$ cat src/rtl/ntt_pkg.sv
// Shared types and constants for the NTT stage scheduler (mod 65537 datapath).
package ntt_pkg;

  typedef enum logic [1:0] {
    IDLE,
    ISSUE,
    DRAIN,
    DONE
  } state_t;

  localparam int unsigned PRIME = 65537;
  localparam int unsigned M     = 16;

  function automatic int unsigned clog2(input int unsigned value);
    int unsigned width;
    width = 0;
    while ((32'd1 << width) < value) width++;
    return width;
  endfunction

endpackage

$ cat src/rtl/ntt_wb_delay.sv
// Write-back delay line: valid + address pair shifted DEPTH cycles, never stalled.
module ntt_wb_delay
  import ntt_pkg::*;
#(
  parameter int unsigned W     = 8,
  parameter int unsigned DEPTH = 3
) (
  input  logic         clk,
  input  logic         rst_n,
  input  logic         in_valid,
  input  logic [W-1:0] in_a,
  input  logic [W-1:0] in_b,
  output logic         out_valid,
  output logic [W-1:0] out_a,
  output logic [W-1:0] out_b,
  output logic         pending
);

  logic [DEPTH-1:0] vld;
  logic [W-1:0]     a_q [DEPTH];
  logic [W-1:0]     b_q [DEPTH];

  always_ff @(posedge clk or negedge rst_n) begin
    if (!rst_n) begin
      vld <= '0;
      for (int unsigned i = 0; i < DEPTH; i++) begin
        a_q[i] <= '0;
        b_q[i] <= '0;
      end
    end else begin
      vld[0] <= in_valid;
      a_q[0] <= in_a;
      b_q[0] <= in_b;
      for (int unsigned i = 1; i < DEPTH; i++) begin
        vld[i] <= vld[i-1];
        a_q[i] <= a_q[i-1];
        b_q[i] <= b_q[i-1];
      end
    end
  end

  assign out_valid = vld[DEPTH-1];
  assign out_a     = a_q[DEPTH-1];
  assign out_b     = b_q[DEPTH-1];

  // Pending excludes the output stage: an entry there is leaving this cycle,
  // so the next stage may read on the following cycle without a RAW hazard.
  always_comb begin
    pending = in_valid;
    for (int unsigned i = 0; i + 1 < DEPTH; i++) pending = pending | vld[i];
  end

endmodule

$ cat src/rtl/ntt_stage_scheduler.sv
// Radix-2 DIT NTT address/twiddle scheduler with stage barrier and write-back replay.
// Optional inverse twiddle indexing when NTT_INV_EN is defined (adds port inv).
module ntt_stage_scheduler
  import ntt_pkg::*;
#(
  parameter int unsigned N      = 256,
  parameter int unsigned LOG_N  = 8,
  parameter int unsigned BF_LAT = 3
) (
  input  logic             clk,
  input  logic             rst_n,
  input  logic             start,
  input  logic             hold,
`ifdef NTT_INV_EN
  input  logic             inv,
`endif
  output logic             busy,
  output logic             done,
  output logic [LOG_N-1:0] stage,
  output logic             rd_en,
  output logic [LOG_N-1:0] rd_addr_a,
  output logic [LOG_N-1:0] rd_addr_b,
  output logic [LOG_N-1:0] tw_addr,
  output logic             wr_en,
  output logic [LOG_N-1:0] wr_addr_a,
  output logic [LOG_N-1:0] wr_addr_b
);

  localparam int unsigned JW = clog2(N / 2);
  localparam logic [JW-1:0]    J_LAST     = JW'(N / 2 - 1);
  localparam logic [LOG_N-1:0] STAGE_LAST = LOG_N'(LOG_N - 1);

  typedef struct packed {
    logic [LOG_N-1:0] a;
    logic [LOG_N-1:0] b;
    logic [LOG_N-1:0] tw;
  } bf_t;

  function automatic bf_t bf_addr(input logic [LOG_N-1:0] s, input logic [JW-1:0] jj);
    bf_t              r;
    logic [LOG_N-1:0] jx;
    logic [LOG_N-1:0] half;
    logic [LOG_N-1:0] k;
    jx   = LOG_N'(jj);
    half = LOG_N'(1) << s;
    k    = jx & (half - LOG_N'(1));
    r.a  = ((jx >> s) << (s + LOG_N'(1))) + k;
    r.b  = r.a + half;
    r.tw = k << (LOG_N'(LOG_N - 1) - s);
    return r;
  endfunction

  state_t           state;
  logic [JW-1:0]    j;
  logic             pending;
  logic [LOG_N-1:0] issue_s;
  logic [JW-1:0]    issue_j;
  bf_t              nxt;
  logic [LOG_N-1:0] tw_next;
`ifdef NTT_INV_EN
  logic             inv_q;
  logic             inv_eff;
`endif

  // The butterfly registered on this edge depends on where it is issued from:
  // start (stage 0), normal issue, or the drain exit into the next stage.
  always_comb begin
    issue_s = stage;
    issue_j = j;
    if (state == IDLE) begin
      issue_s = '0;
      issue_j = '0;
    end else if (state == DRAIN) begin
      issue_s = stage + LOG_N'(1);
      issue_j = '0;
    end
    nxt = bf_addr(issue_s, issue_j);
`ifdef NTT_INV_EN
    inv_eff = (state == IDLE) ? inv : inv_q;
    tw_next = inv_eff ? (LOG_N'(0) - nxt.tw) : nxt.tw;
`else
    tw_next = nxt.tw;
`endif
  end

  always_ff @(posedge clk or negedge rst_n) begin
    if (!rst_n) begin
      state     <= IDLE;
      busy      <= 1'b0;
      done      <= 1'b0;
      stage     <= '0;
      j         <= '0;
      rd_en     <= 1'b0;
      rd_addr_a <= '0;
      rd_addr_b <= '0;
      tw_addr   <= '0;
`ifdef NTT_INV_EN
      inv_q     <= 1'b0;
`endif
    end else begin
      done  <= 1'b0;
      rd_en <= 1'b0;
      case (state)
        IDLE: begin
          if (start) begin
            busy      <= 1'b1;
            stage     <= '0;
            j         <= JW'(1);
            rd_en     <= 1'b1;
            rd_addr_a <= nxt.a;
            rd_addr_b <= nxt.b;
            tw_addr   <= tw_next;
`ifdef NTT_INV_EN
            inv_q     <= inv;
`endif
            state     <= ISSUE;
          end
        end
        ISSUE: begin
          if (!hold) begin
            rd_en     <= 1'b1;
            rd_addr_a <= nxt.a;
            rd_addr_b <= nxt.b;
            tw_addr   <= tw_next;
            if (j == J_LAST) state <= DRAIN;
            else             j     <= j + JW'(1);
          end
        end
        DRAIN: begin
          if (!pending) begin
            if (stage == STAGE_LAST) begin
              done  <= 1'b1;
              busy  <= 1'b0;
              state <= DONE;
            end else begin
              stage     <= stage + LOG_N'(1);
              j         <= JW'(1);
              rd_en     <= 1'b1;
              rd_addr_a <= nxt.a;
              rd_addr_b <= nxt.b;
              tw_addr   <= tw_next;
              state     <= ISSUE;
            end
          end
        end
        DONE:    state <= IDLE;
        default: state <= IDLE;
      endcase
    end
  end

  ntt_wb_delay #(
    .W     (LOG_N),
    .DEPTH (BF_LAT)
  ) u_wb_delay (
    .clk       (clk),
    .rst_n     (rst_n),
    .in_valid  (rd_en),
    .in_a      (rd_addr_a),
    .in_b      (rd_addr_b),
    .out_valid (wr_en),
    .out_a     (wr_addr_a),
    .out_b     (wr_addr_b),
    .pending   (pending)
  );

endmodule
$ cat config.mk
export PLATFORM = asap7
export DESIGN_NAME = ntt_stage_scheduler
export DESIGN_NICKNAME = d
export VERILOG_FILES = /design/src/rtl/ntt_pkg.sv /design/src/rtl/ntt_wb_delay.sv /design/src/rtl/ntt_stage_scheduler.sv
export SDC_FILE = /design/constraint.sdc
export NUM_CORES = 1
export LEC_CHECK = 0
export BUFFER_PORTS_ARGS = -buffer_cell BUFx2_ASAP7_75t_R
export CAP_MARGIN = 40
export CELL_PAD_IN_SITES_DETAIL_PLACEMENT = 1
export CELL_PAD_IN_SITES_GLOBAL_PLACEMENT = 1
export CORE_MARGIN = 1
export CORE_UTILIZATION = 43
export CORNER = TC
export CTS_CLUSTER_SIZE = 20
export DETAILED_ROUTE_END_ITERATION = 8
export PLACE_DENSITY_LB_ADDON = 0.1
export SLEW_MARGIN = 20
export SYNTH_ARGS = -nofsm -noshare
export SYNTH_HDL_FRONTEND = slang
export SYNTH_SLANG_ARGS = --single-unit
export TNS_END_PERCENT = 100
$ cat constraint.sdc
# times in ps, capacitances in fF
create_clock -name clk -period 370 [get_ports clk]
set_input_delay 37 -clock clk [delete_from_list [all_inputs] [get_ports clk]]
set_output_delay 37 -clock clk [all_outputs]
set_load 0.5 [all_outputs]
==> impl_metrics.tcl, run 1 <==
set metrics [dict create \
    start_kind "flop" \
    place_area_um2 91.0 \
    leakagePower_nw 77.4 \
    cp_max_fo 5 \
    clk_latency_ps 69 \
    p_per_area_mw_per_mm2 15300 \
    grt_most_used_layer "M3" \
    synthFlopType "DFFASRHQNx1" \
    worstPathArrival_ps 438 \
    end_kind "flop" \
    async_flop_share_pct 100 \
    fp.dieW_um 15.2 \
    seq_area_frac_synth_pct 47.3 \
    grt_use_m4_pct 2.03 \
    synth_seq_cells 94 \
    portBuffers 54 \
    violations "setup timing" \
    fin_util_pct 55.2 \
    drive_gt1_share_pct 36.0 \
    grt_max_degree 53 \
    p_total_mw 1.44 \
    pin_count 56 \
    first_global_vias 5582 \
    cts_buffer_depth 2 \
    hold_ws_ps 2.19 \
    grt_pass1_wl_mm 2.70 \
    hpwlAfterDp_mm 1.30 \
    num_rows 48 \
    crit_start "stage[2]" \
    tightest_slew_ps 167 \
    rr_startpoint "stage[2]" \
    layout_min_cycle_time_ps 387 \
    slew_viol_final 0 \
    synth_top_area_share_pct 47.3 \
    antenna_cells 0 \
    maxCapViolations 0 \
    dieArea_um2 232 \
    grt_setup_unrepaired "yes" \
    hold_viol 0 \
    cts_buffers 9 \
    start_util_pct 44.2 \
    synth_warnings 1 \
    hp-class "in2async" \
    avgSynthCellArea_um2 0.138 \
    fin_worst_skew_ps 6.30 \
    dr.pass1.iters 3 \
    clkTransAtPathRegs_ps 33 \
    die_y_um 15.2 \
    nNetsFinal 758 \
    cts_tree "done" \
    design_area_um2 94.2 \
    gp_congestion 0.609 \
    irDropWorstVdd_uv 3980 \
    avgRoutedWirePerCell_um 1.92 \
    status "complete, but fails checks" \
    use_m3_pct 19.6 \
    cts.sinks 94 \
    grt_overflow 0 \
    cts_root_buf "BUFx4" \
    relSlewSlack_pct 47.8 \
    worst_slack_ps -16.6 \
    max_freq_mhz 2590 \
    syn-cell-area_um2 75.4 \
    grt_usage_pct 8.99 \
    syn_inst 547 \
    dp_slack_ps -18.7 \
    critical_path_class "reg2reg" \
    antenna_left 0 \
    setup_viol 18 \
    coreArea_um2 171 \
    fill_cells 1256 \
    htreeDepth 3 \
    synth_area_leaders "DFFASRHQNx1 47%, INVx1 5.7%, BUFx2 4.2%, AO21x1 3.7%, OR3x1 3.2%" \
    synth_top_cell_by_area "DFFASRHQNx1" \
    post-route-period-util_pct 104 \
    drc 0 \
    drt_iter0_drc 124 \
    synthDistinctLibCells 37 \
    cp_data_required_time_ps 421 \
    syn_to_final_growth_pct 24.9 \
    vias 5622 \
    via_per_inst 6.58 \
    m2_usage_pct 19.5 \
    routed_wl_mm 1.64 \
]
## layer usage
layer | vias to the layer above | wire length, um
M1 | 2163 | -
M2 | 3179 | 617
M3 | 238 | 873
M4 | 42 | 108
M5 | 0 | 40
M6 | 0 | 0
M7 | - | 0
## power by group
group          switching [mW]  internal, mW  total [mW]
registers              0.0503         0.449       0.499
logic                   0.366         0.390       0.755
clock network           0.114        0.0762       0.190
## critical path, stage by stage (launching register included)
cell	delay, ps
DFFASRHQNx1	72
OR4x1	54
BUFx3	30
OA31x2	27
AO21x1	28
OA33x2	51
OR4x1	44
INVx1	14
AO32x1	27
OA21x2	22
## final cells by class
| cell class | count | area, um2 | share of cell area [%] |
|---|---|---|---|
| clock buffers | 11 | 1.33 | 1.41 |
| clock inverters | 5 | 0.773 | 0.820 |
| inverters | 99 | 4.36 | 4.63 |
| multi-input cells | 306 | 32.4 | 34.4 |
| flip-flops and latches | 94 | 35.6 | 37.8 |
| well taps | 96 | 2.80 | 2.97 |
| tie cells | 95 | 4.16 | 4.41 |
| repair buffers | 149 | 12.7 | 13.5 |
## worst paths after layout
kind	end	slack (ps)	cells past startpoint
setup reg to reg	tw_addr[4]	-17	9
hold reg to reg	u_wb_delay.a_q[13]	42	1
min in group clk	busy	3	4
max in group asynchronous	u_wb_delay.a_q[21]	264	3
hold / removal	u_wb_delay.out_a[1]	2	2
setup / recovery	tw_addr[4]	-17	9
## cells in the mapped netlist (3+ instances only)
library cell / count
OA21x2: 22
OA211x2: 16
AOI22x1: 4
OA31x2: 3
BUFx2: 43
NAND2x1: 22
INVx1: 99
OR4x1: 17
OA33x2: 3
AO221x1: 5
AND5x1: 3
AO21x1: 32
OR2x2: 14
AND4x1: 10
AOI21x1: 10
AND2x2: 25
OAI21x1: 17
OR5x1: 3
DFFASRHQNx1: 94
OA22x2: 9
AO32x1: 10
OR3x1: 28
NOR2x1: 18
NAND3x1: 4
AND3x1: 20
## metrics by stage
step           instances  TNS (ps)
5_1_grt              855      -345
3_3_place_gp         832      -169
4_1_cts              854      -141
2_1_floorplan        640      -206
6_report             855      -214
3_5_place_dp         832      -234
## state kept, by name (all words and copies together), names as in the netlist
| register | count |
|---|---|
| busy | 1 |
| done | 1 |
| j | 7 |
| rd_addr_a | 8 |
| rd_addr_b | 8 |
| rd_en | 1 |
| stage | 8 |
| state | 2 |
| tw_addr | 7 |
| u_wb_delay.a_q | 16 |
| u_wb_delay.b_q | 16 |
| u_wb_delay.out_a | 8 |
| u_wb_delay.out_b | 8 |
| u_wb_delay.vld | 3 |
## repair_timing
item                                    4_1_cts  5_1_grt
cloned                                        0        0
hold buffers                                  1        0
endpoints found under the setup margin       21       20
hold endpoints to repair                     47        0
resized for setup                             6        4
setup buffers                                 5        1
pin swaps                                    18       18
## layout by cell type, fill, tap and decap left out, types with 14 or more instances in the layout
cell type    Yosys  final
INVx1           99     97
DFFASRHQNx1     94     94
TIEHIx1          1     94
BUFx3            1     86
BUFx2           43     54
AO21x1          32     32
OR3x1           28     27
AND2x2          25     24
OA21x2          22     22
NAND2x1         22     20
NOR2x1          18     18
OAI21x1         17     17
OR4x1           17     17
AND3x1          20     16
OA211x2         16     16
OR2x2           14     14
## logic make-up (layout without fill, tap and decap cells)
kind of cell           Yosys count  in the layout  share of synthesized area [%]
AND/OR/NAND/NOR                166            166                           20.6
buffers and inverters          145            264                           10.4
other                            2             95                          0.116
flip-flops                      94             94                           47.3
XOR/XNOR                         1              1                          0.213
AO/OA/AOI/OAI                  139            139                           21.4
Power figures use the tool's default switching activity.
==> inputs of run 2 (changes only) <==
--- a/config.mk
+++ b/config.mk
@@ -5,6 +5,7 @@
 export SDC_FILE = /design/constraint.sdc
 export NUM_CORES = 1
 export LEC_CHECK = 0
+export ABC_AREA = 1
 export BUFFER_PORTS_ARGS = -buffer_cell BUFx2_ASAP7_75t_R
 export CAP_MARGIN = 40
 export CELL_PAD_IN_SITES_DETAIL_PLACEMENT = 1
==> run 2 against run 1 <==
  * The run still ends with setup timing unresolved
  * Clock-buffer cell count decreased by 2
  * Total power fell by 15%
  * Worst setup slack worse by 29 ps
  * Critical path depth rose by 6
  * Register-to-register slack worse by 29 ps
  * Sequential share of layout area decreased by 0.35 points
==> impl_metrics.tcl, run 2 <==
set metrics [dict create \
    yosys-top-cells-count "118 x INVx1, 94 x DFFASRHQNx1, 49 x NOR2x1" \
    cp_data_required_time_ps 419 \
    grt_pass1_wl_mm 2.51 \
    path_cells "NOR2x2, NAND2x2, BUFx6f, OAI21x1, AOI21x1, NAND2x2, NOR2x2, NAND2x2, NOR2x2, INVx2, AND3x4, OA21x2, AND3x1, NOR2x1, AOI22x1" \
    wl_m3_um 824 \
    tightest_slew_ps 160 \
    design_area_um2 95.1 \
    m2_length_um 569 \
    post-route-period-util_pct 112 \
    fill_cells 1262 \
    start_util_pct 43.7 \
    fin_worst_skew_ps 5.98 \
    synthDistinctLibCells 37 \
    dr.pass1.iters 2 \
    p_total_mw 1.23 \
    relSlewSlack_pct 50.1 \
    cts_tree "done" \
    htreeDepth 3 \
    num_rows 48 \
    hpwlAfterDp_mm 1.20 \
    critical_path_class "reg2reg" \
    seq_area_frac_synth_pct 48.2 \
    grt_setup_unrepaired "yes" \
    layout_min_cycle_time_ps 415 \
    crit_path_top_delay_cell "DFFASRHQNx1" \
    drc 0 \
    cp_max_fo 6 \
    cts_buffer_depth 2 \
    die_y_um 15.1 \
    via_per_inst 5.94 \
    leakagePower_nw 78.5 \
    clk_latency_ps 69 \
    portBuffers 54 \
    status "complete, but fails checks" \
    critPathTopFamily "simple AND/OR/NAND/NOR gates" \
    synthFlopType "DFFASRHQNx1" \
    avgSynthCellArea_um2 0.136 \
    yosysMostFrequentCell "INVx1" \
    syn-cell-area_um2 74.0 \
    cts_buffers 9 \
    antenna_cells 0 \
    critical_path_depth 15 \
    synth_top_area_share_pct 48.2 \
    cts_root_buf "BUFx4" \
    cp_slowest_stage_delay_ps 75 \
    async_flop_share_pct 100 \
    hp-class "in2async" \
    fp.dieW_um 15.1 \
    avgRoutedWirePerCell_um 1.74 \
    first_global_vias 5081 \
    synth_warnings 1 \
    syn_inst 543 \
    end_kind "flop" \
    place_inst 830 \
    slew_viol_final 0 \
    critPathBufInv 2 \
    finalNonFillerCells 864 \
    gp_congestion 0.576 \
    final_cell_mix "114 x INVx1, 94 x DFFASRHQNx1, 94 x TIEHIx1" \
    grt_overflow 0 \
    grt_max_degree 49 \
    m4_length_um 75 \
    max_freq_mhz 2410 \
    routed_wl_mm 1.51 \
    pin_count 56 \
    p_per_area_mw_per_mm2 12900 \
    drive_gt1_share_pct 32.8 \
    hold_viol 0 \
    reg2reg_depth 15 \
    vias 5131 \
    antenna_left 0 \
    syn_to_final_growth_pct 28.6 \
    nNetsFinal 767 \
    coreArea_um2 169 \
    irDropWorstVdd_uv 3230 \
    clkTransAtPathRegs_ps 31 \
    maxCapViolations 0 \
    layout_commonest_cell "INVx1" \
    worst_slack_ps -45.5 \
    cts.sinks 94 \
    start_kind "flop" \
    grt_usage_pct 8.52 \
    synth_top_cell_by_area "DFFASRHQNx1" \
    dieArea_um2 228 \
    violations "setup timing" \
    place_area_um2 90.1 \
    synth_area_leaders "DFFASRHQNx1 48%, AOI21x1 7.1%, INVx1 7.0%, NOR2x1 5.8%, NAND2x1 4.0%" \
    top_regs "u_wb_delay.a_q (16), u_wb_delay.b_q (16)" \
    setup_viol 23 \
    worstPathArrival_ps 464 \
    synth_seq_cells 94 \
    drt_iter0_drc 86 \
]
-- run 2: final cells by class --
class | count | area, um2 | share of cell area, %
inverters | 130 | 6.14 | 6.45
flip-flops and latches | 94 | 35.6 | 37.5
repair buffers | 146 | 12.8 | 13.5
well taps | 96 | 2.80 | 2.94
clock buffers | 9 | 0.919 | 0.966
multi-input cells | 287 | 31.5 | 33.1
tie cells | 95 | 4.16 | 4.37
clock inverters | 7 | 1.12 | 1.18
-- run 2: cell families (layout without fill, tap and decap cells) --
group / Yosys count / count (layout) / share of synthesized area, %
xor+xnor: 1 / 1 / 0.217
compound gates: 121 / 121 / 18.0
simple gates: 165 / 165 / 21.9
buf+inv: 160 / 292 / 11.5
other cells: 2 / 95 / 0.118
flops: 94 / 94 / 48.2
-- run 2: power by group --
| part | total (mW) | switching, mW | internal, mW |
|---|---|---|---|
| Combinational | 0.576 | 0.318 | 0.258 |
| Clock | 0.169 | 0.113 | 0.0558 |
| Sequential | 0.485 | 0.0517 | 0.433 |
-- run 2: worst reg2reg max path, stage by stage (launching register included) --
cell and delay [ps]:
DFFASRHQNx1 75, NOR2x2 26, NAND2x2 21, BUFx6f 23, OAI21x1 15, AOI21x1 20
NAND2x2 16, NOR2x2 24, NAND2x2 33, NOR2x2 18, INVx2 13, AND3x4 29
OA21x2 28, AND3x1 28, NOR2x1 12, AOI22x1 15
-- run 2: what timing repair did --
action,4_1_cts,5_1_grt
endpoints found under the setup margin,27,31
cloned,0,0
endpoints found under the hold margin,46,5
hold buffers,1,2
pin swaps,22,30
resized for setup,12,17
setup buffers,4,12
-- run 2: routing by layer --
layer / track usage [%] / part of all wire (%)
M2: 17.8 / 38
M3: 18.8 / 55
M4: 2.22 / 5.0
M5: 2.31 / 2.5
M6: 0 / 0
M7: 0 / 0
-- run 2: final timing paths --
check                                         from  slack (ps)             endpoint
worst min-delay path                         rst_n          13  u_wb_delay.out_a[7]
worst max-delay path                      stage[1]         -45           tw_addr[4]
min in group clk                              hold          20             state[0]
max in group asynchronous                    rst_n         250   u_wb_delay.b_q[22]
worst min register to register  u_wb_delay.a_q[17]          41    u_wb_delay.a_q[9]
worst max register to register            stage[1]         -45           tw_addr[4]
-- run 2: metrics by stage --
stage                     setup slack [ps]  utilization, %  TNS (ps)  hold WS, ps
after detailed placement             -42.7            53.2      -776         47.1
after global placement               -34.5            53.2      -632         46.7
after floorplan                      -51.3               -      -796         15.8
after CTS                            -43.3            55.0      -771        0.683
after global routing                 -60.8            56.2     -1201         11.8
final                                -45.5            56.2      -804         13.4
==> inputs of run 3 (changes only) <==
--- a/config.mk
+++ b/config.mk
@@ -11,7 +11,7 @@
 export CELL_PAD_IN_SITES_DETAIL_PLACEMENT = 1
 export CELL_PAD_IN_SITES_GLOBAL_PLACEMENT = 1
 export CORE_MARGIN = 1
-export CORE_UTILIZATION = 43
+export CORE_UTILIZATION = 40
 export CORNER = TC
 export CTS_CLUSTER_SIZE = 20
 export DETAILED_ROUTE_END_ITERATION = 8
==> run 3 against run 2 <==
  * The flow finishes with violations (hold timing, setup timing)
  * Non-clock buffer count rose by 17
  * Maximum frequency decreased by 0.73%
  * Sequential power about the same
  * Hold slack worse by 16 ps
  * Largest cell class unchanged
  * Core utilization decreased by 3.1 points
  * Global-route usage decreased by 0.36 points
  * Final area grew 2.0%
  * Die area grew 6.5%
  * Critical path depth unchanged
  * Largest power group unchanged
==> impl_metrics.tcl, run 3 (synthesis results as in run 2) <==
set metrics [dict create \
    internal_power_mw 0.758 \
    pin_count 56 \
    critical_path_class "reg2reg" \
    drt_iter0_drc 81 \
    syn_to_final_growth_pct 31.2 \
    grt_pass1_wl_mm 2.57 \
    place_area_um2 90.5 \
    p_total_mw 1.25 \
    combPwrFrac_pct 47.4 \
    clkTransAtPathRegs_ps 33 \
    leakagePower_nw 82.9 \
    worst_slack_ps -48.6 \
    irDropWorstVdd_uv 3190 \
    maxCapViolations 0 \
    finalNonFillerCells 885 \
    max_freq_mhz 2390 \
    end_kind "flop" \
    antenna_left 0 \
    critPathBufInv 1 \
    grt_setup_unrepaired "yes" \
    grt_overflow 0 \
    start_kind "flop" \
    p_per_area_mw_per_mm2 12900 \
    htreeDepth 3 \
    p_seq_share_pct 38.6 \
    fin_setup_tns_ps -839 \
    dr.pass1.iters 3 \
    post-route-period-util_pct 113 \
    fin_worst_skew_ps 6.15 \
    setup_viol 22 \
    m2_length_um 595 \
    grt_max_degree 50 \
    crit_path_top_delay_cell "DFFASRHQNx1" \
    path_cells "NOR2x2, NAND2x2, NOR2x2, NOR2x1, AOI21x1, NAND2x2, NOR2x2, NAND2x2, NOR2x2, INVx2, AND3x4, OA21x2, AND3x1, NOR2x1, AOI22x1" \
    layout_min_cycle_time_ps 419 \
    grt_usage_pct 8.15 \
    via_per_inst 5.85 \
    design_area_um2 97.0 \
    cts_tree "done" \
    wl_m3_um 836 \
    cp_data_required_time_ps 419 \
    p_switching_mw 0.493 \
    slew_viol_final 0 \
    fp.dieW_um 15.6 \
    tightest_slew_ps 177 \
    drive_gt1_share_pct 35.2 \
    place_inst 838 \
    num_rows 50 \
    critPathTopFamily "simple AND/OR/NAND/NOR gates" \
    clkPwrFrac_pct 14.0 \
    dp_slack_ps -51.5 \
    hold_viol 2 \
    drc 0 \
    avgRoutedWirePerCell_um 1.75 \
    antenna_cells 0 \
    hp-class "in2async" \
    hold_ws_ps -2.38 \
    nNetsFinal 784 \
    start_util_pct 40.4 \
    m4_length_um 80 \
    cp_max_fo 5 \
    die_y_um 15.6 \
    cts.sinks 94 \
    hpwlAfterDp_mm 1.21 \
    relSlewSlack_pct 44.7 \
    worstPathArrival_ps 467 \
    gp_congestion 0.573 \
    cts_buffer_depth 2 \
    layout_commonest_cell "INVx1" \
    dieArea_um2 243 \
    routed_wl_mm 1.55 \
    violations "hold timing, setup timing" \
    cpMostUsedCell "NOR2x2" \
    clk_latency_ps 69 \
    top_regs "u_wb_delay.a_q (16), u_wb_delay.b_q (16)" \
    status "complete, but fails checks" \
    cp_slowest_stage_delay_ps 72 \
    vias 5173 \
    portBuffers 54 \
    cts_root_buf "BUFx4" \
    final_cell_mix "110 x INVx1, 94 x DFFASRHQNx1, 94 x TIEHIx1, 94 x BUFx3, 55 x BUFx2" \
    coreArea_um2 183 \
    switching_share_pct 39.4 \
    first_global_vias 5293 \
    cts_buffers 9 \
    fin_util_pct 53.0 \
]
run 3: final timing paths:
path	endpoint	slack (ps)	cells after the start	startpoint
min in group clk	busy	18	5	start
max in group asynchronous	stage[6]	271	3	rst_n
max reg2reg	tw_addr[4]	-49	15	stage[0]
min	u_wb_delay.out_b[2]	-2	2	rst_n
min reg2reg	u_wb_delay.b_q[15]	41	1	u_wb_delay.b_q[23]
max	tw_addr[4]	-49	15	stage[0]
run 3: layout make-up:
type / count / area [um2]
inverters: 130 / 6.24
well taps: 100 / 2.92
clock inverters: 7 / 0.991
repair buffers: 163 / 14.5
fillers: 1322 / 86.0
clock buffers: 9 / 0.919
tie cells: 95 / 4.16
flip-flops and latches: 94 / 35.6
multi-input cells: 287 / 31.7
run 3: worst register-to-register path: cells and delay by family, from the launching register on:
| family | cells | stage delay (ps) |
|---|---|---|
| compound gates | 3 | 65 |
| buf+inv | 1 | 12 |
| flops | 1 | 72 |
| simple gates | 11 | 249 |
run 3: power by group through the flow:
| stage | Combinational (mW) | Sequential [mW] | Clock (mW) |
|---|---|---|---|
| floorplan | 0.431 | 0.486 | 0 |
| global placement | 0.546 | 0.493 | 0 |
| detailed placement | 0.553 | 0.496 | 0 |
| CTS | 0.595 | 0.486 | 0.180 |
| global route | 0.633 | 0.491 | 0.188 |
| finish | 0.593 | 0.484 | 0.175 |
run 3: repair_timing:
item	CTS	global route
pin swaps	32	21
gates cloned	1	0
setup endpoints to repair	29	27
setup buffers	22	8
endpoints found under the hold margin	47	0
resized for setup	32	9
hold buffers	2	0
run 3: layer usage:
metal  up-vias  track usage [%]  part of all wire (%)
M2        2923             17.4                    38
M4          40             2.08                   5.2
M5           0             1.69                   2.3
M1        2037                -                     -
M3         173             18.3                    54
M6           0                0                     0
M7           -                0                     0
